This design was run with modified .lib files in place of the original ASAP7 PDK's. Gate delays, capacitances and power were changed (see the excerpt below), so these are not the results of the original ASAP7. The PDK's .lef, .gds and wire RC files are unchanged.

--- config.mk ---
export PLATFORM = asap7
export DESIGN_NAME = imm_gen
export DESIGN_NICKNAME = d
export VERILOG_FILES = /design/src/rtl/imm_gen_pkg.sv /design/src/rtl/imm_gen_decode.sv /design/src/rtl/imm_gen.sv
export SDC_FILE = /design/constraint.sdc
export NUM_CORES = 1
export LEC_CHECK = 0
export BUFFER_PORTS_ARGS = -buffer_cell BUFx4_ASAP7_75t_R
export CAP_MARGIN = 30
export CORE_MARGIN = 1
export CORE_UTILIZATION = 35
export CORNER = TC
export DETAILED_ROUTE_END_ITERATION = 16
export PLACE_DENSITY = 0.72
export SLEW_MARGIN = 20
export SYNTH_ARGS = -nofsm -noshare
export SYNTH_HDL_FRONTEND = slang
export SYNTH_SLANG_ARGS = --single-unit
export TC_NLDM_LIB_FILES = /design/modified/asap7sc7p5t_AO_RVT_TT_nldm_211120.lib /design/modified/asap7sc7p5t_INVBUF_RVT_TT_nldm_220122.lib /design/modified/asap7sc7p5t_OA_RVT_TT_nldm_211120.lib /design/modified/asap7sc7p5t_SIMPLE_RVT_TT_nldm_211120.lib /design/modified/asap7sc7p5t_SEQ_RVT_TT_nldm_220123.lib
--- constraint.sdc ---
# times in ps, capacitances in fF
create_clock -name CLK -period 340 [get_ports CLK]
set_input_delay 17 -clock CLK [delete_from_list [all_inputs] [get_ports CLK]]
set_output_delay 17 -clock CLK [all_outputs]
set_load 2 [all_outputs]
--- src/rtl/imm_gen_pkg.sv ---
// Shared definitions for the immediate path: the select-code encodings that
// the execute-stage selector also uses, the MIPS-I opcode/funct constants,
// the decoded operand bundle and the occupancy states.
package imm_gen_pkg;

  // Immediate-mux select codes
  localparam logic [1:0] IMM_SRC_IMM   = 2'b00;
  localparam logic [1:0] IMM_SRC_SHAMT = 2'b01;
  localparam logic [1:0] IMM_SRC_DBL   = 2'b10;

  // Opcodes (INSTR[31:26])
  localparam logic [5:0] OP_RTYPE = 6'h00;
  localparam logic [5:0] OP_ANDI  = 6'h0C;
  localparam logic [5:0] OP_ORI   = 6'h0D;
  localparam logic [5:0] OP_XORI  = 6'h0E;
  localparam logic [5:0] OP_LUI   = 6'h0F;

  // R-type functs (INSTR[5:0])
  localparam logic [5:0] FN_SLL = 6'h00;
  localparam logic [5:0] FN_SRL = 6'h02;
  localparam logic [5:0] FN_SRA = 6'h03;

  typedef struct packed {
    logic [31:0] imm;
    logic [31:0] shamt;
    logic [31:0] dbl;
    logic [1:0]  ctl;
  } imm_ops_t;

  typedef enum logic [1:0] {
    ST_EMPTY = 2'd0,
    ST_FULL  = 2'd1,
    ST_SKID  = 2'd2
  } occ_state_e;

endpackage

--- src/rtl/imm_gen_decode.sv ---
// imm_decode: pure combinational INSTR -> {IMM, SHAMT, DBL, CTL}.
// Unknown opcodes fall through to a sign-extended IMM with CTL = IMM_SRC_IMM.
module imm_decode
  import imm_gen_pkg::*;
(
  input  logic [31:0] i_instr,
  output imm_ops_t    o_ops
);

  logic [5:0]  w_opcode;
  logic [5:0]  w_funct;
  logic [15:0] w_imm16;
  logic        w_unused_regs;

  assign w_opcode      = i_instr[31:26];
  assign w_funct       = i_instr[5:0];
  assign w_imm16       = i_instr[15:0];
  // rs/rt fields carry no operand information for this block
  assign w_unused_regs = ^i_instr[25:16];

  // Decode the three candidate operands and the select code
  always_comb begin
    o_ops.shamt = {27'd0, i_instr[10:6]};
    o_ops.dbl   = {w_imm16, 16'h0000};
    if ((w_opcode == OP_ANDI) || (w_opcode == OP_ORI) || (w_opcode == OP_XORI))
      o_ops.imm = {16'h0000, w_imm16};
    else
      o_ops.imm = {{16{w_imm16[15]}}, w_imm16};

    o_ops.ctl = IMM_SRC_IMM;
    if (w_opcode == OP_LUI)
      o_ops.ctl = IMM_SRC_DBL;
    else if ((w_opcode == OP_RTYPE) &&
             ((w_funct == FN_SLL) || (w_funct == FN_SRL) || (w_funct == FN_SRA)))
      o_ops.ctl = IMM_SRC_SHAMT;
  end

endmodule

--- src/rtl/imm_gen.sv ---
// imm_gen: registered immediate-operand producer with a one-entry skid buffer.
// Optional saturating per-category transfer counters: `define IMM_GEN_STATS_EN.
module imm_gen
  import imm_gen_pkg::*;
#(
  parameter int SKID_EN_DEPTH = 1,
  parameter int STAT_W        = 16
) (
  input  logic        CLK,
  input  logic        RST_N,
  input  logic [31:0] INSTR,
  input  logic        IN_VALID,
  output logic        IN_READY,
  output logic [31:0] IMM,
  output logic [31:0] SHAMT,
  output logic [31:0] DBL,
  output logic [1:0]  CTL,
  output logic        OUT_VALID,
  input  logic        OUT_READY
`ifdef IMM_GEN_STATS_EN
  ,
  input  logic              STAT_CLR,
  output logic [STAT_W-1:0] STAT_IMM,
  output logic [STAT_W-1:0] STAT_SHAMT,
  output logic [STAT_W-1:0] STAT_DBL
`endif
);

  if (SKID_EN_DEPTH != 1) begin : g_bad_depth
    $error("imm_gen supports exactly one skid entry");
  end

  imm_ops_t   w_dec;
  imm_ops_t   r_out;
  imm_ops_t   r_skid;
  occ_state_e r_state;
  occ_state_e w_state_nxt;
  logic       r_in_ready;
  logic       r_out_valid;
  logic       w_accept;
  logic       w_drain;
  logic       w_load_out_dec;
  logic       w_load_out_skid;
  logic       w_load_skid;

  imm_decode u_decode (
    .i_instr (INSTR),
    .o_ops   (w_dec)
  );

  assign w_accept = IN_VALID && r_in_ready;
  assign w_drain  = r_out_valid && OUT_READY;

  // Occupancy next-state and register load controls
  always_comb begin
    w_state_nxt     = r_state;
    w_load_out_dec  = 1'b0;
    w_load_out_skid = 1'b0;
    w_load_skid     = 1'b0;
    case (r_state)
      ST_EMPTY: begin
        if (w_accept) begin
          w_state_nxt    = ST_FULL;
          w_load_out_dec = 1'b1;
        end
      end
      ST_FULL: begin
        if (w_accept && w_drain) begin
          w_load_out_dec = 1'b1;
        end else if (w_drain) begin
          w_state_nxt = ST_EMPTY;
        end else if (w_accept) begin
          w_state_nxt = ST_SKID;
          w_load_skid = 1'b1;
        end
      end
      ST_SKID: begin
        if (w_drain) begin
          w_state_nxt     = ST_FULL;
          w_load_out_skid = 1'b1;
        end
      end
      default: w_state_nxt = ST_EMPTY;
    endcase
  end

  // State, handshake flags and data registers
  always_ff @(posedge CLK or negedge RST_N) begin
    if (!RST_N) begin
      r_state     <= ST_EMPTY;
      r_in_ready  <= 1'b1;
      r_out_valid <= 1'b0;
      r_out       <= '0;
      r_skid      <= '0;
    end else begin
      r_state     <= w_state_nxt;
      r_in_ready  <= (w_state_nxt != ST_SKID);
      r_out_valid <= (w_state_nxt != ST_EMPTY);
      if (w_load_out_dec)
        r_out <= w_dec;
      else if (w_load_out_skid)
        r_out <= r_skid;
      if (w_load_skid)
        r_skid <= w_dec;
    end
  end

  assign IN_READY  = r_in_ready;
  assign OUT_VALID = r_out_valid;
  assign IMM       = r_out.imm;
  assign SHAMT     = r_out.shamt;
  assign DBL       = r_out.dbl;
  assign CTL       = r_out.ctl;

`ifdef IMM_GEN_STATS_EN
  logic [STAT_W-1:0] r_stat_imm;
  logic [STAT_W-1:0] r_stat_shamt;
  logic [STAT_W-1:0] r_stat_dbl;

  // Saturating per-category output-transfer counters; clear wins over increment
  always_ff @(posedge CLK or negedge RST_N) begin
    if (!RST_N) begin
      r_stat_imm   <= '0;
      r_stat_shamt <= '0;
      r_stat_dbl   <= '0;
    end else if (STAT_CLR) begin
      r_stat_imm   <= '0;
      r_stat_shamt <= '0;
      r_stat_dbl   <= '0;
    end else if (w_drain) begin
      case (r_out.ctl)
        IMM_SRC_IMM:   if (r_stat_imm   != '1) r_stat_imm   <= r_stat_imm   + 1'b1;
        IMM_SRC_SHAMT: if (r_stat_shamt != '1) r_stat_shamt <= r_stat_shamt + 1'b1;
        IMM_SRC_DBL:   if (r_stat_dbl   != '1) r_stat_dbl   <= r_stat_dbl   + 1'b1;
        default: ;
      endcase
    end
  end

  assign STAT_IMM   = r_stat_imm;
  assign STAT_SHAMT = r_stat_shamt;
  assign STAT_DBL   = r_stat_dbl;
`endif

endmodule
--- asap7_excerpts/config.mk ---
# Some lines of asap7/config.mk
# The design's config.mk overrides what is set with ?=.
export DONT_USE_CELLS          = *x1p*_ASAP7* *xp*_ASAP7*
export DONT_USE_CELLS          += SDF* ICG*
export MIN_ROUTING_LAYER       ?= M2
export MIN_CLK_ROUTING_LAYER   ?= M4
export MAX_ROUTING_LAYER       ?= M7
--- asap7_excerpts/tech.lef ---
# Some lines of asap7/lef/asap7_tech_1x_201209.lef
LAYER M1
  TYPE ROUTING ;
  DIRECTION VERTICAL ;
  PITCH 0.036 ;
  WIDTH 0.018 ;
END M1
LAYER M2
  TYPE ROUTING ;
  DIRECTION HORIZONTAL ;
  WIDTH 0.018 ;
  PITCH 0.045 0.036 ;
END M2
LAYER M3
  TYPE ROUTING ;
  DIRECTION VERTICAL ;
  PITCH 0.036 ;
  WIDTH 0.018 ;
END M3
LAYER M4
  TYPE ROUTING ;
  DIRECTION HORIZONTAL ;
  PITCH 0.048 ;
  WIDTH 0.024 ;
END M4
LAYER M5
  TYPE ROUTING ;
  DIRECTION VERTICAL ;
  PITCH 0.048 ;
  WIDTH 0.024 ;
END M5
LAYER M6
  TYPE ROUTING ;
  DIRECTION HORIZONTAL ;
  PITCH 0.064 ;
  WIDTH 0.032 ;
END M6
LAYER M7
  TYPE ROUTING ;
  DIRECTION VERTICAL ;
  PITCH 0.064 ;
  WIDTH 0.032 ;
  TYPE ROUTING ;
  DIRECTION VERTICAL ;
END M7
# Some lines of asap7/lef/asap7sc7p5t_28_R_1x_220121a.lef
SITE asap7sc7p5t
  CLASS CORE ;
  SIZE 0.054 BY 0.270 ;
END asap7sc7p5t
--- asap7_excerpts/setRC.tcl ---
# Some lines of asap7/setRC.tcl
# Resistance in kohm and capacitance in fF, per um of wire. Final timing uses extracted values instead.
set_layer_rc -layer M2 -resistance 4.62311E-02 -capacitance 1.84542E-01
set_layer_rc -layer M3 -resistance 3.63251E-02 -capacitance 1.53955E-01
set_layer_rc -layer M4 -resistance 2.03083E-02 -capacitance 1.89434E-01
set_layer_rc -layer M5 -resistance 1.93005E-02 -capacitance 1.71593E-01
set_layer_rc -layer M6 -resistance 1.18619E-02 -capacitance 1.76146E-01
set_layer_rc -layer M7 -resistance 1.25311E-02 -capacitance 1.47030E-01
set_wire_rc -signal -resistance 3.23151E-02 -capacitance 1.73323E-01
set_wire_rc -clock -resistance 5.13971E-02 -capacitance 1.44549E-01
--- asap7_excerpts/modified/cells.lib ---
/* modified .lib (not the original values) */
/* An excerpt, not the whole library; the values are the modified ones that the flow read. Cells:
   for some kinds of gate, the type with the most total area after synthesis of run 1. It also
   covers part of the worst setup path after layout of run 1. Some of that path's arcs have their
   delay table, with only the index points near the path's slews and loads. Where several tables fit
   an arc's edges, the slowest sets its delay; tables that set no delay on this path are left out.
   The other tables are samples, cut to their first index points. All files have the units and
   conditions of the first. Other cells, attributes and tables are omitted. */
/* /design/modified/asap7sc7p5t_AO_RVT_TT_nldm_211120.lib (modified) */
library (asap7sc7p5t_AO_RVT_TT_nldm_211120) {
  delay_model : table_lookup;
  capacitive_load_unit (1,ff);
  leakage_power_unit : "1pW";
  time_unit : "1ps";
  voltage_unit : "1V";
  nom_voltage : 0.7;
  lu_table_template (delay_template_7x7_x1) {
    variable_1 : input_net_transition;
    variable_2 : total_output_net_capacitance;
  }
  power_lut_template (power_template_7x7_x1) {
    variable_1 : input_transition_time;
    variable_2 : total_output_net_capacitance;
  }
  cell (AO21x1_ASAP7_75t_R) {
    area : 0.08748;
    leakage_power () {
      value : 209.906;
    }
    pin (Y) {
      direction : output;
      function : "(A1 * A2) + (B)";
      timing () {
        related_pin : "A2";
        timing_sense : positive_unate;
        timing_type : combinational;
        cell_rise (delay_template_7x7_x1) {
          index_1 ("40, 80, 160");
          index_2 ("0.72, 1.44");
          values ( \
            "32.552, 36.8983", \
            "39.7161, 44.1254", \
            "49.0996, 53.6585" \
          );
        }
      }
      internal_power () {
        related_pin : "B";
        when : "(!A1 * !A2)";
        rise_power (power_template_7x7_x1) {
          index_1 ("5, 10, 20");
          index_2 ("0.72, 1.44");
          values ( \
            "0.0869219, 0.0904084", \
            "0.0833443, 0.0866338", \
            "0.079839, 0.0826113" \
          );
        }
      }
    }
    pin (A1) {
      direction : input;
      capacitance : 0.778435;
      rise_capacitance : 0.778435;
      fall_capacitance : 0.766471;
    }
    pin (A2) {
      direction : input;
      capacitance : 0.798028;
      rise_capacitance : 0.798028;
      fall_capacitance : 0.797454;
    }
    pin (B) {
      direction : input;
      capacitance : 0.799032;
      rise_capacitance : 0.790314;
      fall_capacitance : 0.799032;
    }
  }
}
/* /design/modified/asap7sc7p5t_INVBUF_RVT_TT_nldm_220122.lib (modified) */
library (asap7sc7p5t_INVBUF_RVT_TT_nldm_211120) {
  lu_table_template (delay_template_7x7_x1) {
    variable_1 : input_net_transition;
    variable_2 : total_output_net_capacitance;
  }
  power_lut_template (power_template_7x7_x1) {
    variable_1 : input_transition_time;
    variable_2 : total_output_net_capacitance;
  }
  cell (BUFx2_ASAP7_75t_R) {
    area : 0.0729;
    leakage_power () {
      value : 275.581;
    }
    pin (Y) {
      direction : output;
      function : "A";
      internal_power () {
        related_pin : "A";
        rise_power (power_template_7x7_x1) {
          index_1 ("5, 10");
          index_2 ("1.44, 2.88");
          values ( \
            "0.196386, 0.205778", \
            "0.192267, 0.200879" \
          );
        }
      }
    }
    pin (A) {
      direction : input;
      capacitance : 0.657163;
      rise_capacitance : 0.657163;
      fall_capacitance : 0.657103;
    }
  }
  cell (BUFx3_ASAP7_75t_R) {
    area : 0.08748;
    pin (Y) {
      direction : output;
      function : "A";
      timing () {
        related_pin : "A";
        timing_sense : positive_unate;
        timing_type : combinational;
        cell_rise (delay_template_7x7_x1) {
          index_1 ("20, 40, 80");
          index_2 ("11.52, 23.04");
          values ( \
            "26.4185, 38.0975", \
            "30.5733, 42.2398", \
            "36.0717, 47.7599" \
          );
        }
      }
    }
    pin (A) {
      direction : input;
      capacitance : 0.774396;
      rise_capacitance : 0.774396;
      fall_capacitance : 0.774366;
    }
  }
  cell (INVx1_ASAP7_75t_R) {
    area : 0.04374;
    leakage_power () {
      value : 98.7365;
    }
    pin (Y) {
      direction : output;
      function : "!A";
      timing () {
        related_pin : "A";
        timing_sense : negative_unate;
        timing_type : combinational;
        cell_fall (delay_template_7x7_x1) {
          index_1 ("40, 80, 160");
          index_2 ("1.44, 2.88");
          values ( \
            "22.2782, 30.729", \
            "29.6474, 41.4957", \
            "39.0486, 55.4569" \
          );
        }
      }
    }
    pin (A) {
      direction : input;
      capacitance : 0.588932;
      rise_capacitance : 0.588932;
      fall_capacitance : 0.588665;
    }
  }
}
/* /design/modified/asap7sc7p5t_OA_RVT_TT_nldm_211120.lib (modified) */
library (asap7sc7p5t_OA_RVT_TT_nldm_211120) {
  lu_table_template (delay_template_7x7_x1) {
    variable_1 : input_net_transition;
    variable_2 : total_output_net_capacitance;
  }
  cell (OA21x2_ASAP7_75t_R) {
    area : 0.10206;
    pin (Y) {
      direction : output;
      function : "(A1 * B) + (A2 * B)";
      timing () {
        related_pin : "B";
        timing_sense : positive_unate;
        timing_type : combinational;
        when : "(A1 * !A2)";
        cell_fall (delay_template_7x7_x1) {
          index_1 ("20, 40");
          index_2 ("5.76, 11.52, 23.04");
          values ( \
            "32.9024, 43.2976, 63.6415", \
            "39.6979, 50.1018, 70.4776" \
          );
        }
      }
    }
    pin (A1) {
      direction : input;
      capacitance : 0.721089;
      rise_capacitance : 0.711288;
      fall_capacitance : 0.721089;
    }
    pin (A2) {
      direction : input;
      capacitance : 0.760358;
      rise_capacitance : 0.759101;
      fall_capacitance : 0.760358;
    }
    pin (B) {
      direction : input;
      capacitance : 0.74445;
      rise_capacitance : 0.74445;
      fall_capacitance : 0.734644;
    }
  }
  cell (OAI21x1_ASAP7_75t_R) {
    area : 0.11664;
    leakage_power () {
      value : 224.136;
    }
    pin (Y) {
      direction : output;
      function : "(!A1 * !A2) + (!B)";
    }
    pin (A1) {
      direction : input;
      capacitance : 1.44612;
      rise_capacitance : 1.44612;
      fall_capacitance : 1.42617;
    }
    pin (A2) {
      direction : input;
      capacitance : 1.23825;
      rise_capacitance : 1.23825;
      fall_capacitance : 1.23815;
    }
    pin (B) {
      direction : input;
      capacitance : 1.6259;
      rise_capacitance : 1.62312;
      fall_capacitance : 1.6259;
    }
  }
}
/* /design/modified/asap7sc7p5t_SIMPLE_RVT_TT_nldm_211120.lib (modified) */
library (asap7sc7p5t_SIMPLE_RVT_TT_nldm_211120) {
  lu_table_template (delay_template_7x7_x1) {
    variable_1 : input_net_transition;
    variable_2 : total_output_net_capacitance;
  }
  cell (AND3x1_ASAP7_75t_R) {
    area : 0.08748;
    leakage_power () {
      value : 210.588;
    }
    pin (Y) {
      direction : output;
      function : "(A * B * C)";
      timing () {
        related_pin : "A";
        timing_sense : positive_unate;
        timing_type : combinational;
        cell_rise (delay_template_7x7_x1) {
          index_1 ("5, 10, 20");
          index_2 ("0.72, 1.44");
          values ( \
            "24.9696, 29.2816", \
            "26.4469, 30.8127", \
            "29.7142, 33.9546" \
          );
        }
      }
    }
    pin (A) {
      direction : input;
      capacitance : 0.542575;
      rise_capacitance : 0.541974;
      fall_capacitance : 0.542575;
    }
    pin (B) {
      direction : input;
      capacitance : 0.508774;
      rise_capacitance : 0.508774;
      fall_capacitance : 0.497813;
    }
    pin (C) {
      direction : input;
      capacitance : 0.508107;
      rise_capacitance : 0.508107;
      fall_capacitance : 0.496135;
    }
  }
  cell (NAND2x1_ASAP7_75t_R) {
    area : 0.08748;
    leakage_power () {
      value : 218.965;
    }
    pin (Y) {
      direction : output;
      function : "(!A) + (!B)";
      timing () {
        related_pin : "A";
        timing_sense : negative_unate;
        timing_type : combinational;
        cell_rise (delay_template_7x7_x1) {
          index_1 ("20, 40, 80, 160");
          index_2 ("1.44, 2.88");
          values ( \
            "18.7545, 24.5881", \
            "25.3203, 32.1452", \
            "34.8475, 43.9521", \
            "48.1528, 60.5689" \
          );
        }
      }
    }
    pin (A) {
      direction : input;
      capacitance : 0.940674;
      rise_capacitance : 0.940674;
      fall_capacitance : 0.906272;
    }
    pin (B) {
      direction : input;
      capacitance : 0.940814;
      rise_capacitance : 0.939401;
      fall_capacitance : 0.940814;
    }
  }
  cell (NOR2x1_ASAP7_75t_R) {
    area : 0.08748;
    leakage_power () {
      value : 106.682;
    }
    pin (Y) {
      direction : output;
      function : "(!A * !B)";
      timing () {
        related_pin : "A";
        timing_sense : negative_unate;
        timing_type : combinational;
        cell_rise (delay_template_7x7_x1) {
          index_1 ("5, 10");
          index_2 ("0.72, 1.44");
          values ( \
            "10.3507, 13.4797", \
            "12.0276, 15.1813" \
          );
        }
      }
    }
    pin (A) {
      direction : input;
      capacitance : 1.04141;
      rise_capacitance : 1.00229;
      fall_capacitance : 1.04141;
    }
    pin (B) {
      direction : input;
      capacitance : 1.05787;
      rise_capacitance : 1.05787;
      fall_capacitance : 1.0553;
    }
  }
  cell (OR4x1_ASAP7_75t_R) {
    area : 0.10206;
    leakage_power () {
      value : 118.14;
    }
    pin (Y) {
      direction : output;
      function : "(A) + (B) + (C) + (D)";
      timing () {
        related_pin : "A";
        timing_sense : positive_unate;
        timing_type : combinational;
        cell_rise (delay_template_7x7_x1) {
          index_1 ("5, 10, 20");
          index_2 ("0.72, 1.44");
          values ( \
            "16.7357, 20.5371", \
            "18.8373, 22.6208", \
            "22.4518, 26.2375" \
          );
        }
      }
    }
    pin (A) {
      direction : input;
      capacitance : 0.697525;
      rise_capacitance : 0.697525;
      fall_capacitance : 0.693223;
    }
    pin (B) {
      direction : input;
      capacitance : 0.64567;
      rise_capacitance : 0.633057;
      fall_capacitance : 0.64567;
    }
    pin (C) {
      direction : input;
      capacitance : 0.640899;
      rise_capacitance : 0.628324;
      fall_capacitance : 0.640899;
    }
    pin (D) {
      direction : input;
      capacitance : 0.663661;
      rise_capacitance : 0.649107;
      fall_capacitance : 0.663661;
    }
  }
  cell (TIEHIx1_ASAP7_75t_R) {
    area : 0.04374;
    leakage_power () {
      value : 1.65721;
    }
    pin (H) {
      direction : output;
      function : "1";
    }
  }
}
/* /design/modified/asap7sc7p5t_SEQ_RVT_TT_nldm_220123.lib (modified) */
library (asap7sc7p5t_SEQ_RVT_TT_nldm_220123) {
  lu_table_template (delay_template_7x7) {
    variable_1 : input_net_transition;
    variable_2 : total_output_net_capacitance;
  }
  power_lut_template (passive_power_template_7x1) {
    variable_1 : input_transition_time;
  }
  cell (DFFASRHQNx1_ASAP7_75t_R) {
    area : 0.37908;
    leakage_power () {
      value : 689.646;
    }
    pin (QN) {
      direction : output;
      function : "IQN";
      timing () {
        related_pin : "CLK";
        timing_sense : non_unate;
        timing_type : rising_edge;
        cell_rise (delay_template_7x7) {
          index_1 ("20, 40");
          index_2 ("2.88, 5.76, 11.52");
          values ( \
            "85.5146, 102.72, 132.365", \
            "92.315, 109.526, 139.141" \
          );
        }
      }
    }
    pin (CLK) {
      direction : input;
      capacitance : 0.592511;
      rise_capacitance : 0.592511;
      fall_capacitance : 0.590203;
      internal_power () {
        when : "(!D * !RESETN * !SETN * !QN)";
        rise_power (passive_power_template_7x1) {
          index_1 ("5, 10, 20");
          values ( \
            "0.168219, 0.166388, 0.163314" \
          );
        }
      }
    }
    pin (D) {
      direction : input;
      capacitance : 0.718949;
      rise_capacitance : 0.718949;
      fall_capacitance : 0.715206;
    }
    pin (RESETN) {
      direction : input;
      capacitance : 0.946931;
      rise_capacitance : 0.946931;
      fall_capacitance : 0.943775;
    }
    pin (SETN) {
      direction : input;
      capacitance : 1.3817;
      rise_capacitance : 1.37887;
      fall_capacitance : 1.3817;
    }
    ff (IQN,IQNN) {
      clear : "!SETN";
      clocked_on : "CLK";
      next_state : "!D";
      preset : "!RESETN";
    }
  }
}
(results with the modified .lib)
# Cells and area after synthesis of run 1, for the excerpt's cell types
[synth_cell_usage] cell="DFFASRHQNx1" count=42 area_um2=15.921
[synth_cell_usage] cell="BUFx2" count=91 area_um2=6.634
[synth_cell_usage] cell="AO21x1" count=28 area_um2=2.449
[synth_cell_usage] cell="INVx1" count=41 area_um2=1.793
[synth_cell_usage] cell="AND3x1" count=18 area_um2=1.575
[synth_cell_usage] cell="OAI21x1" count=5 area_um2=0.583
[synth_cell_usage] cell="OR4x1" count=4 area_um2=0.408
[synth_cell_usage] cell="NAND2x1" count=4 area_um2=0.350
[synth_cell_usage] cell="OA21x2" count=3 area_um2=0.306
[synth_cell_usage] cell="NOR2x1" count=1 area_um2=0.087
[synth_cell_usage] cell="TIEHIx1" count=1 area_um2=0.044
[synth_cell_usage] cell="other types (15)" count=49 area_um2=5.322
[synth_cell_usage] cell="all cells" count=287 area_um2=35.473

# Slew, load and delay along the final worst setup path of run 1
# With extracted wires. A load is pins plus wire; the timer also models wire resistance, so a delay can differ from the table's value at that load.
[layout_launch] kind="register to register" launch_clk_at_ps=43.4
[layout_arcs] cell="DFFASRHQNx1" pins="CLK -> QN" edges="rise -> rise" wire_delay_in_ps=0.0 input_transition_ps=33.3 load_fF=4.42 cell_delay_ps=99.0 out_arrival_ps=142.5
[layout_arcs] cell="INVx1" pins="A -> Y" edges="rise -> fall" wire_delay_in_ps=0.3 input_transition_ps=65.9 load_fF=1.64 cell_delay_ps=28.4 out_arrival_ps=171.2
[layout_arcs] cell="OA21x2" pins="B -> Y" edges="fall -> fall" wire_delay_in_ps=0.2 input_transition_ps=32.7 load_fF=16.98 cell_delay_ps=53.8 out_arrival_ps=225.2
[layout_arcs] cell="NAND2x1" pins="A -> Y" edges="fall -> rise" wire_delay_in_ps=6.2 input_transition_ps=77.3 load_fF=1.64 cell_delay_ps=35.4 out_arrival_ps=266.8
[layout_arcs] cell="BUFx3" pins="A -> Y" edges="rise -> rise" wire_delay_in_ps=0.0 input_transition_ps=36.5 load_fF=15.66 cell_delay_ps=31.8 out_arrival_ps=298.6
[layout_arcs] cell="AO21x1" pins="A2 -> Y" edges="rise -> rise" wire_delay_in_ps=3.7 input_transition_ps=42.9 load_fF=0.85 cell_delay_ps=33.8 out_arrival_ps=336.1
[layout_capture] arrival_ps=336.2 required_ps=363.3 slack_ps=27.1

(results with the modified .lib)
==> results.py, run 1 <==
metrics = {
    "status": {
        "status": "complete, no violations",
    },
    "die": {
        "die_y_um": 12.1,
        "fp.dieArea_um2": 146,
        "fp.coreArea_um2": 97.1,
        "die_w_um": 12.1,
        "rows": 36,
        "io_pins": 136,
        "initial_core_util_pct": 36.5,
    },
    "global_routing": {
        "grt_max_degree": 43,
        "grt_usage_pct": 6.13,
        "overflow": 0,
        "grt_pass1_vias": 2502,
        "grt_pass1_wl_um": 1180,
    },
    "power_and_ir_drop": {
        "p_seq_share_pct": 22.6,
        "sw_frac_of_total_pct": 45.5,
        "p_per_area_nw_per_um2": 17100,
        "intPower_mw": 0.411,
        "fin_total_pwr_mw": 0.754,
        "ir_drop_mv": 4.77,
        "p_comb_share_pct": 67.3,
        "p_sw_mw": 0.343,
        "leakagePower_nw": 61.5,
        "power_frac_clock_pct": 10.1,
    },
    "timing": {
        "fin_crit_sh_pct": 92.0,
        "rsz0062_at_grt": "no",
        "setup_viol": 0,
        "slew_headroom_pct": 44.9,
        "clock_skew_ps": 3.92,
        "fmax_ghz": 3.20,
        "tightestPinTransition_ps": 176,
        "maxSlewViolCount": 0,
        "finalHoldViolCount": 0,
        "fin_tns_setup_ps": 0,
        "min_period_ps": 313,
    },
    "clock_network": {
        "clkTransAtPathRegs_ps": 36,
        "htreeDepth": 2,
        "cts_hold_buffers": 3,
        "postCtsSetupBuffers": 0,
        "clkSinkCount": 42,
        "cts_tree": "built",
        "cts_root_buffer": "BUFx2",
        "numCtsBuffers": 5,
        "cts.path.max_buffers": 2,
        "clkLatencyLatePin_ps": 44,
        "post_cts_resized": 0,
    },
    "logic_synthesis": {
        "netlist_instances": 287,
        "ys_seq_elements": 42,
        "synth_area_um2": 35.5,
        "synthSimpleGateAreaFrac_pct": 9.91,
        "synth-xor-area-share_pct": 0,
        "synth.top_cell.area_share_pct": 44.9,
        "synth_seq_area_share_pct": 44.9,
        "synth_cell_types": 26,
        "synth_area_per_cell_um2": 0.124,
        "synth-adder-area-share_pct": 0,
        "synth_compound_gate_area_share_pct": 19.6,
        "synth_comb_area_leader": "buffers and inverters",
        "synth_top_area_cell": "DFFASRHQNx1",
        "synth.area.top_cells": "DFFASRHQNx1, BUFx2, AO21x1",
        "yosysWarnings": 1,
    },
    "final_layout": {
        "antenna_cells": 0,
        "synthToLayoutAreaGrowth_pct": 24.3,
        "drive_gt1_share_pct": 32.4,
        "fin_nets": 413,
        "mostFrequentLayoutCell": "BUFx4",
        "layout_common_cells": "BUFx4, TIELOx1, DFFASRHQNx1, TIEHIx1, INVx1",
        "final_core_util_pct": 45.4,
    },
    "routing": {
        "wl_um": 755,
        "drt-pass1-iter-count": 4,
        "drt_iter0_markers": 60,
        "vias": 2604,
        "via_per_inst": 5.80,
        "ant_nets": 0,
        "route.detailed.drc": 0,
        "wl_per_cell_um": 1.68,
    },
    "critical_path": {
        "crit_slowest_cell": "DFFASRHQNx1",
        "worstSetupPathType": "reg -> reg",
        "start_kind": "flop",
        "critPathMaxFanout": 22,
        "cpPeakStageDelay_ps": 99,
        "cp.required_ps": 363,
        "r2r-start": "r_state[0]$_DFF_PN0_",
        "worst_ep_arrival_time_ps": 336,
        "crit_path_start": "r_state[0]$_DFF_PN0_",
        "crit_chain": "INVx1, OA21x2, NAND2x1, BUFx3, AO21x1",
        "cp-end-kind": "flop",
    },
    "placed_design": {
        "numPortBuffers": 82,
        "gp_congestion": 0.532,
        "dp_hpwl_um": 571,
    },
    "worst_hold_path": {
        "hp-class": "in -> reg",
        "hp-start": "INSTR[14]",
    },
    "job": {
        "maxCapViolCount": 0,
    },
}
worst max-delay path: cells and delay by family (launching register included):
family / cells / cell delay (ps)
AO/OA/AOI/OAI: 2 / 88
buffers and inverters: 2 / 60
flip-flops: 1 / 99
AND/OR/NAND/NOR: 1 / 35
power by group through the flow:
stage                     clock [mW]  combinational (mW)  sequential [mW]
after CTS                     0.0773               0.512            0.170
final                         0.0763               0.508            0.170
after global routing          0.0816               0.531            0.173
after detailed placement           0               0.510            0.173
after global placement             0               0.505            0.173
after floorplan                    0               0.372            0.170
metrics by stage:
| stage | std cells | worst slack, ps | area [um^2] | hold WS, ps |
|---|---|---|---|---|
| 2_1_floorplan | 370 | 56.3 | 39.1 | -15.5 |
| 3_3_place_gp | 439 | 39.5 | 43.3 | 27.2 |
| 3_5_place_dp | 439 | 33.2 | 43.3 | 27.1 |
| 4_1_cts | 449 | 32.8 | 44.1 | 4.74 |
| 5_1_grt | 449 | 18.0 | 44.1 | 2.96 |
| 6_report | 449 | 27.1 | 44.1 | 5.11 |
synthesized netlist by cell type, drive strengths merged:
master	count
AND2	4
AND3	18
AND4	3
AND5	2
AO21	39
AO221	2
AO32	17
AOI21	1
BUF	93
DFFASRHQN	42
INV	44
NAND2	4
NOR2	1
OA21	3
OA211	1
OAI21	5
OR3	1
OR4	4
OR5	1
TIEHI	1
TIELO	1
final timing paths:
path,end,slack [ps],cells past startpoint
worst min-delay path,r_skid[80]$_DFFE_PN0P_,5,3
worst max register to register,r_skid[71]$_DFFE_PN0P_,27,5
worst min register to register,r_skid[0]$_DFFE_PN0P_,89,2
max in group asynchronous,IN_READY$_DFF_PN1_,239,3
min in group asynchronous,IMM[1]$_DFFE_PN0P_,13,3
worst max-delay path,r_skid[71]$_DFFE_PN0P_,27,5
cell type report:
cell class / count / area (um^2)
clock buffers: 5 / 0.365
clock inverters: 2 / 0.146
fillers: 549 / 53.0
inverters: 44 / 2.06
multi-input cells: 106 / 10.5
flip-flops and latches: 42 / 15.9
well taps: 72 / 2.10
tie cells: 85 / 3.72
repair buffers: 93 / 9.29
metal layers:
layer	GRT usage, %	routed length, um	up-vias
M1	-	-	964
M2	13.3	275	1336
M3	11.2	329	227
M4	3.31	94	77
M5	2.67	55	0
M6	0	0	0
M7	0	0	-
registers in the layout (all words and copies together), names as in the netlist:
| signal | count |
|---|---|
| OUT_VALID | 1 |
| IMM | 17 |
| IN_READY | 1 |
| CTL | 2 |
| r_skid | 19 |
| r_state | 2 |
cell families after synthesis:
logic type / count (synthesis)
and+or+nand+nor: 38
other: 2
DFF: 42
AOI/OAI and AO/OA: 68
buffers and inverters: 137
(Power assumes the default switching activity.)
==> run 2: changes to the inputs <==
- PLACE_DENSITY: 0.72 -> 0.64
(results with the modified .lib)
==> run 2 against run 1 <==
Sequential power hardly changed; first-iteration DRC count is 22% higher; final area is 1.5% higher; clock power is 53% higher; via count is 0.12% lower; non-clock buffer count is 2 higher; wire length is 3.0% higher.
==> results.py, run 2 (synthesis gave the netlist of run 1 again) <==
metrics = {
    "status": {
        "status": "complete, no violations",
    },
    "routing": {
        "drt-pass1-iter-count": 4,
        "route.detailed.drc": 0,
        "vias": 2601,
        "ant_nets": 0,
        "via_per_inst": 5.75,
        "wl_per_cell_um": 1.72,
        "drt_iter0_markers": 73,
        "wl_um": 778,
    },
    "timing": {
        "tightestPinTransition_ps": 175,
        "maxSlewViolCount": 0,
        "rsz0062_at_grt": "no",
        "clock_skew_ps": 3.81,
        "fmax_ghz": 3.23,
        "fin_crit_sh_pct": 91.1,
        "finalHoldViolCount": 0,
        "setup_viol": 0,
        "fin_tns_setup_ps": 0,
        "finalWorstSetupSlack_ps": 30.2,
        "min_period_ps": 310,
        "slew_headroom_pct": 45.2,
    },
    "die": {
        "rows": 36,
        "fp.dieArea_um2": 146,
        "fp.coreArea_um2": 97.1,
        "initial_core_util_pct": 36.5,
        "die_w_um": 12.1,
        "die_y_um": 12.1,
        "io_pins": 136,
    },
    "power_and_ir_drop": {
        "p_per_area_nw_per_um2": 17900,
        "leakagePower_nw": 63.5,
        "ir_drop_mv": 4.24,
    },
    "final_layout": {
        "final.fill_count": 518,
        "drive_gt1_share_pct": 32.9,
        "largest_reg_flops": 19,
        "synthToLayoutAreaGrowth_pct": 26.1,
        "mostFrequentLayoutCell": "BUFx4",
        "layout_common_cells": "BUFx4, TIELOx1, DFFASRHQNx1, TIEHIx1, INVx1",
        "fin_nets": 415,
        "top_register": "r_skid",
        "antenna_cells": 0,
    },
    "clock_network": {
        "clkTransAtPathRegs_ps": 35,
        "numCtsBuffers": 5,
        "clkSinkCount": 42,
        "htreeDepth": 2,
        "cts_tree": "built",
        "cts_root_buffer": "BUFx2",
        "cts.path.max_buffers": 2,
        "postCtsSetupBuffers": 0,
        "clkLatencyLatePin_ps": 44,
    },
    "global_routing": {
        "grt_pass1_wl_um": 1230,
        "grt_usage_pct": 6.44,
        "grt_max_degree": 43,
        "grt_pass1_vias": 2589,
        "overflow": 0,
    },
    "critical_path": {
        "critPathMaxFanout": 16,
        "cp-end-kind": "flop",
        "start_kind": "flop",
        "worstSetupPathType": "reg -> reg",
        "cp.required_ps": 364,
        "worst_ep_arrival_time_ps": 334,
        "rr_worst_depth": 5,
    },
    "placed_design": {
        "pre_cts_ws_ps": 31.7,
        "dp_hpwl_um": 594,
        "numPortBuffers": 82,
        "gp_congestion": 0.511,
    },
    "worst_hold_path": {
        "hp-class": "in -> reg",
        "hold_depth": 3,
    },
    "job": {
        "maxCapViolCount": 0,
    },
}
## run 2: changes by cell type in the layout (fill, tap and decap cells not counted)
cell    delta
BUFx4f     +1
INVx3      -1
BUFx24     +1
BUFx3      +2
## run 2: worst max-delay path: stages, from the launching register on
cell and delay, ps:
DFFASRHQNx1 104, INVx6 20, AO21x2 69, AOI21x1 35, BUFx3 28, AO21x1 31
## run 2: path summary, 6_finish.rpt
check	from	slack, ps	to
min	OUT_READY	4	r_state[1]$_DFF_PN0_
min reg2reg	r_skid[96]$_DFFE_PN0P_	88	r_skid[96]$_DFFE_PN0P_
min in group asynchronous	RST_N	14	IMM[11]$_DFFE_PN0P_
max reg2reg	OUT_VALID$_DFF_PN0_	30	IMM[4]$_DFFE_PN0P_
max	OUT_VALID$_DFF_PN0_	30	IMM[4]$_DFFE_PN0P_
max in group asynchronous	RST_N	237	IN_READY$_DFF_PN1_
## run 2: area by class of cell
cell class,instances,area (um^2),area share (%)
Clock inverter,1,0.0729,0.163
Tie cell,85,3.72,8.31
Sequential cell,42,15.9,35.6
Clock buffer,7,0.919,2.05
Multi-Input combinational cell,106,10.5,23.4
Tap cell,72,2.10,4.69
Inverter,44,2.06,4.60
Timing Repair Buffer,95,9.46,21.2
## run 2: through the flow
stage / area, um^2 / hold WS (ps) / total power, mW / utilization (%) / cells
3_3_place_gp: 43.5 / 28.5 / 0.684 / 44.8 / 441
5_1_grt: 44.7 / 1.35 / 0.835 / 46.1 / 452
3_5_place_dp: 43.5 / 27.8 / 0.689 / 44.8 / 441
4_1_cts: 44.7 / 3.03 / 0.807 / 46.1 / 452
6_report: 44.7 / 4.29 / 0.801 / 46.1 / 452
2_1_floorplan: 39.1 / -15.5 / 0.542 / - / 370
## run 2: report_power, final
part | switching [mW] | internal, mW
clock | 0.0600 | 0.0572
sequential | 0.0275 | 0.143
combinational | 0.261 | 0.252
## run 2: routing by layer
| layer | wire length, um | part of all wire [%] | vias to the layer above | GRT usage (%) |
|---|---|---|---|---|
| M7 | 0 | 0 | - | 0 |
| M3 | 354 | 46 | 233 | 12.6 |
| M5 | 61 | 7.8 | 0 | 3.20 |
| M2 | 264 | 34 | 1320 | 13.1 |
| M6 | 0 | 0 | 0 | 0 |
| M1 | - | - | 969 | - |
| M4 | 98 | 13 | 79 | 2.96 |
## run 2: repair_timing
item / in CTS / in global routing
endpoints found under the hold margin: 44 / 0
resized for setup: 0 / 0
endpoints found under the setup margin: 0 / 0
hold buffers: 3 / 0
==> run 3: changes to the inputs <==
- PLACE_DENSITY: 0.64 -> 0.54
- SYNTH_HIERARCHICAL: default -> 1
- SYNTH_MINIMUM_KEEP_SIZE: default -> 0
(results with the modified .lib)
==> run 3 against run 2 <==
The run now ends with negative hold slack unresolved; non-clock buffer count rose by 115; sequential share of layout area is 3.8 points higher; clock skew is 2.6 ps higher; clock-buffer cell count rose by 14; die area increased to 3.8 times the previous value; power grew to 5.2 times the previous value; global-route usage grew 2.1 points; maximum frequency shrank 3.4%; clock power increased to 7.8 times the previous value; final area grew to 4.3 times the previous value; critical path depth rose by 2; critical endpoint is now IMM[26]$_DFFE_PN0P_; largest cell class unchanged; highest routed layer unchanged.
==> results.py, run 3 <==
metrics = {
    "status": {
        "status": "finished with violations",
        "violations": "negative hold slack",
    },
    "routing": {
        "ant_nets": 0,
        "wl_m4_um": 324,
        "m2_length_um": 1590,
        "wl_per_cell_um": 2.67,
        "drt_iter0_markers": 363,
        "route.detailed.drc": 0,
        "vias": 11400,
        "top_layer": "M5",
        "wl_um": 3920,
        "drt-pass1-iter-count": 4,
        "routed-wl-m3_um": 1920,
        "via_per_inst": 7.76,
    },
    "die": {
        "fp.coreArea_um2": 458,
        "initial_core_util_pct": 35.4,
        "io_pins": 136,
        "fp.dieArea_um2": 553,
        "die_w_um": 23.5,
        "die_y_um": 23.5,
        "rows": 79,
    },
    "critical_path": {
        "start_kind": "flop",
        "cp.required_ps": 381,
        "crit_chain": "INVx1, OR4x1, BUFx3, BUFx6f, BUFx6f, AOI221x1, AO21x1",
        "rr_worst_depth": 7,
        "critical_path.endpoint": "IMM[26]$_DFFE_PN0P_",
        "reg2reg_setup_slack_ps": 19,
        "crit_path_start": "r_state[0]$_DFF_PN0_",
        "worst_path_most_repeated_cell": "BUFx6f",
        "crit_slowest_cell": "DFFASRHQNx1",
        "worstSetupPathType": "reg -> reg",
        "critPathMaxFanout": 13,
        "worst_ep_arrival_time_ps": 362,
        "r2r_end": "IMM[26]$_DFFE_PN0P_",
        "r2r-start": "r_state[0]$_DFF_PN0_",
        "cp-end-kind": "flop",
        "cpPeakStageDelay_ps": 78,
    },
    "final_layout": {
        "top_register": "r_skid",
        "synthToLayoutAreaGrowth_pct": 18.6,
        "drive_gt1_share_pct": 21.9,
        "layout_common_cells": "DFFASRHQNx1, TIEHIx1, AO21x1",
        "largest_reg_flops": 98,
        "antenna_cells": 0,
        "fin_cells": 1469,
        "fin_nets": 1334,
        "final.fill_count": 2240,
    },
    "logic_synthesis": {
        "yosysWarnings": 33,
        "synth.area.top_cells": "DFFASRHQNx1, AOI221x1, AO21x1",
        "synth.top_cell.area_share_pct": 46.8,
        "synth_top_area_cell": "DFFASRHQNx1",
        "synth_commonest_cells": "DFFASRHQNx1, AO21x1, BUFx2",
        "netlist_instances": 1043,
        "synth_area_per_cell_um2": 0.155,
        "yosysMostFrequentCell": "DFFASRHQNx1",
        "synth_cell_types": 28,
        "ys_seq_elements": 200,
        "ys.flop_type": "DFFASRHQNx1",
        "synth_seq_area_share_pct": 46.8,
        "async_flop_share_pct": 100,
        "synth_area_um2": 162,
    },
    "placed_design": {
        "numPortBuffers": 125,
        "gp_congestion": 0.531,
        "dp_hpwl_um": 2250,
        "dp_cells": 1394,
    },
    "timing": {
        "maxSlewViolCount": 0,
        "min_period_ps": 321,
        "finalHoldViolCount": 1,
        "fmax_ghz": 3.12,
        "rsz0062_at_grt": "no",
        "clock_skew_ps": 6.37,
        "setup_viol": 0,
        "slew_headroom_pct": 41.4,
        "tightestPinTransition_ps": 188,
        "fin_crit_sh_pct": 94.3,
        "hold_slack_ps": -1.50,
        "fin_tns_setup_ps": 0,
    },
    "clock_network": {
        "cts.path.max_buffers": 2,
        "clkSinkCount": 200,
        "cts_root_buffer": "BUFx8",
        "cts_tree": "built",
        "htreeDepth": 4,
        "clkLatencyLatePin_ps": 66,
        "numCtsBuffers": 17,
        "clkTransAtPathRegs_ps": 12,
    },
    "power_and_ir_drop": {
        "intPower_mw": 2.18,
        "p_seq_share_pct": 25.7,
        "p_per_area_nw_per_um2": 21500,
        "sw_frac_of_total_pct": 47.3,
        "p_sw_mw": 1.96,
        "leakagePower_nw": 248,
        "power_frac_clock_pct": 22.0,
        "fin_total_pwr_mw": 4.14,
        "ir_drop_mv": 9.40,
        "p_comb_share_pct": 52.3,
    },
    "worst_hold_path": {
        "hp-class": "in -> async",
    },
    "global_routing": {
        "grt_pass1_wl_um": 6020,
        "grt_max_degree": 103,
        "grt_pass1_vias": 10400,
        "grt_usage_pct": 8.51,
        "overflow": 0,
    },
    "job": {
        "maxCapViolCount": 0,
    },
}
-- run 3: cell count changes after synthesis, sizes merged, moves of 64 or more --
cell | before | now
BUF | 93 | 215
AOI221 | 0 | 98
INV | 44 | 108
AND5 | 2 | 99
AOI21 | 1 | 98
DFFASRHQN | 42 | 200
AO21 | 39 | 201
-- run 3: worst max-delay path, delay by kind of cell (launching register included) --
family	cells	cell delay, ps
AND/OR/NAND/NOR	1	68
buffers and inverters	4	82
AO/OA/AOI/OAI	2	58
flip-flops	1	78
-- run 3: cell type report --
cell class / instances / area (um^2) / area share, %
Timing Repair Buffer: 210 / 22.5 / 11.7
Inverter: 108 / 4.84 / 2.52
Tie cell: 243 / 10.6 / 5.53
Tap cell: 158 / 4.61 / 2.40
Clock inverter: 11 / 3.19 / 1.66
Clock buffer: 21 / 7.06 / 3.67
Multi-Input combinational cell: 518 / 63.6 / 33.1
Sequential cell: 200 / 75.8 / 39.4
-- run 3: metal layers --
metal,vias up,track usage [%]
M7,-,0
M6,0,0
M5,0,1.90
M4,77,2.18
M3,647,16.4
M2,6693,21.4
M1,3988,-
-- run 3: timing repair --
action,4_1_cts,5_1_grt
endpoints found under the hold margin,154,0
endpoints found under the setup margin,0,38
hold buffers,40,0
setup buffers,0,3
-- run 3: per-stage QoR --
stage | cell area, um^2 | utilization (%) | setup slack (ps)
CTS | 192 | 41.9 | 20.9
detailed placement | 179 | 39.0 | 20.1
finish | 192 | 41.9 | 19.3
global placement | 178 | 38.9 | 25.8
global route | 192 | 41.9 | 2.79
floorplan | 173 | - | 58.8
-- run 3: power by group through the flow --
stage	registers (mW)	logic, mW	clock network, mW
6_report	1.06	2.16	0.911
5_1_grt	1.09	2.27	0.941
4_1_cts	1.07	2.18	0.920
3_5_place_dp	1.08	2.16	0
3_3_place_gp	1.07	2.15	0
2_1_floorplan	1.03	1.70	0
-- run 3: logic make-up (layout without fill, tap and decap cells) --
| group | count (synthesis) | after routing | share of synthesized area (%) |
|---|---|---|---|
| other | 2 | 243 | 0.0540 |
| flip-flops | 200 | 200 | 46.8 |
| buffers and inverters | 323 | 350 | 14.0 |
| AO/OA/AOI/OAI | 402 | 402 | 30.9 |
| AND/OR/NAND/NOR | 116 | 116 | 8.33 |
-- run 3: worst min path at each step --
stage | startpoint | endpoint | slack (ps) | cells after the start
3_5_place_dp | RST_N | r_skid[38]$_DFFE_PN0P_ | 22 | 1
6_report | RST_N | r_skid[35]$_DFFE_PN0P_ | -2 | 5
4_1_cts | INSTR[27] | CTL[1]$_DFFE_PN0P_ | 0.6 | 4
5_1_grt | RST_N | r_skid[35]$_DFFE_PN0P_ | 0.2 | 5
3_3_place_gp | RST_N | r_skid[38]$_DFFE_PN0P_ | 24 | 1
2_1_floorplan | RST_N | IN_READY$_DFF_PN1_ | -16 | 0
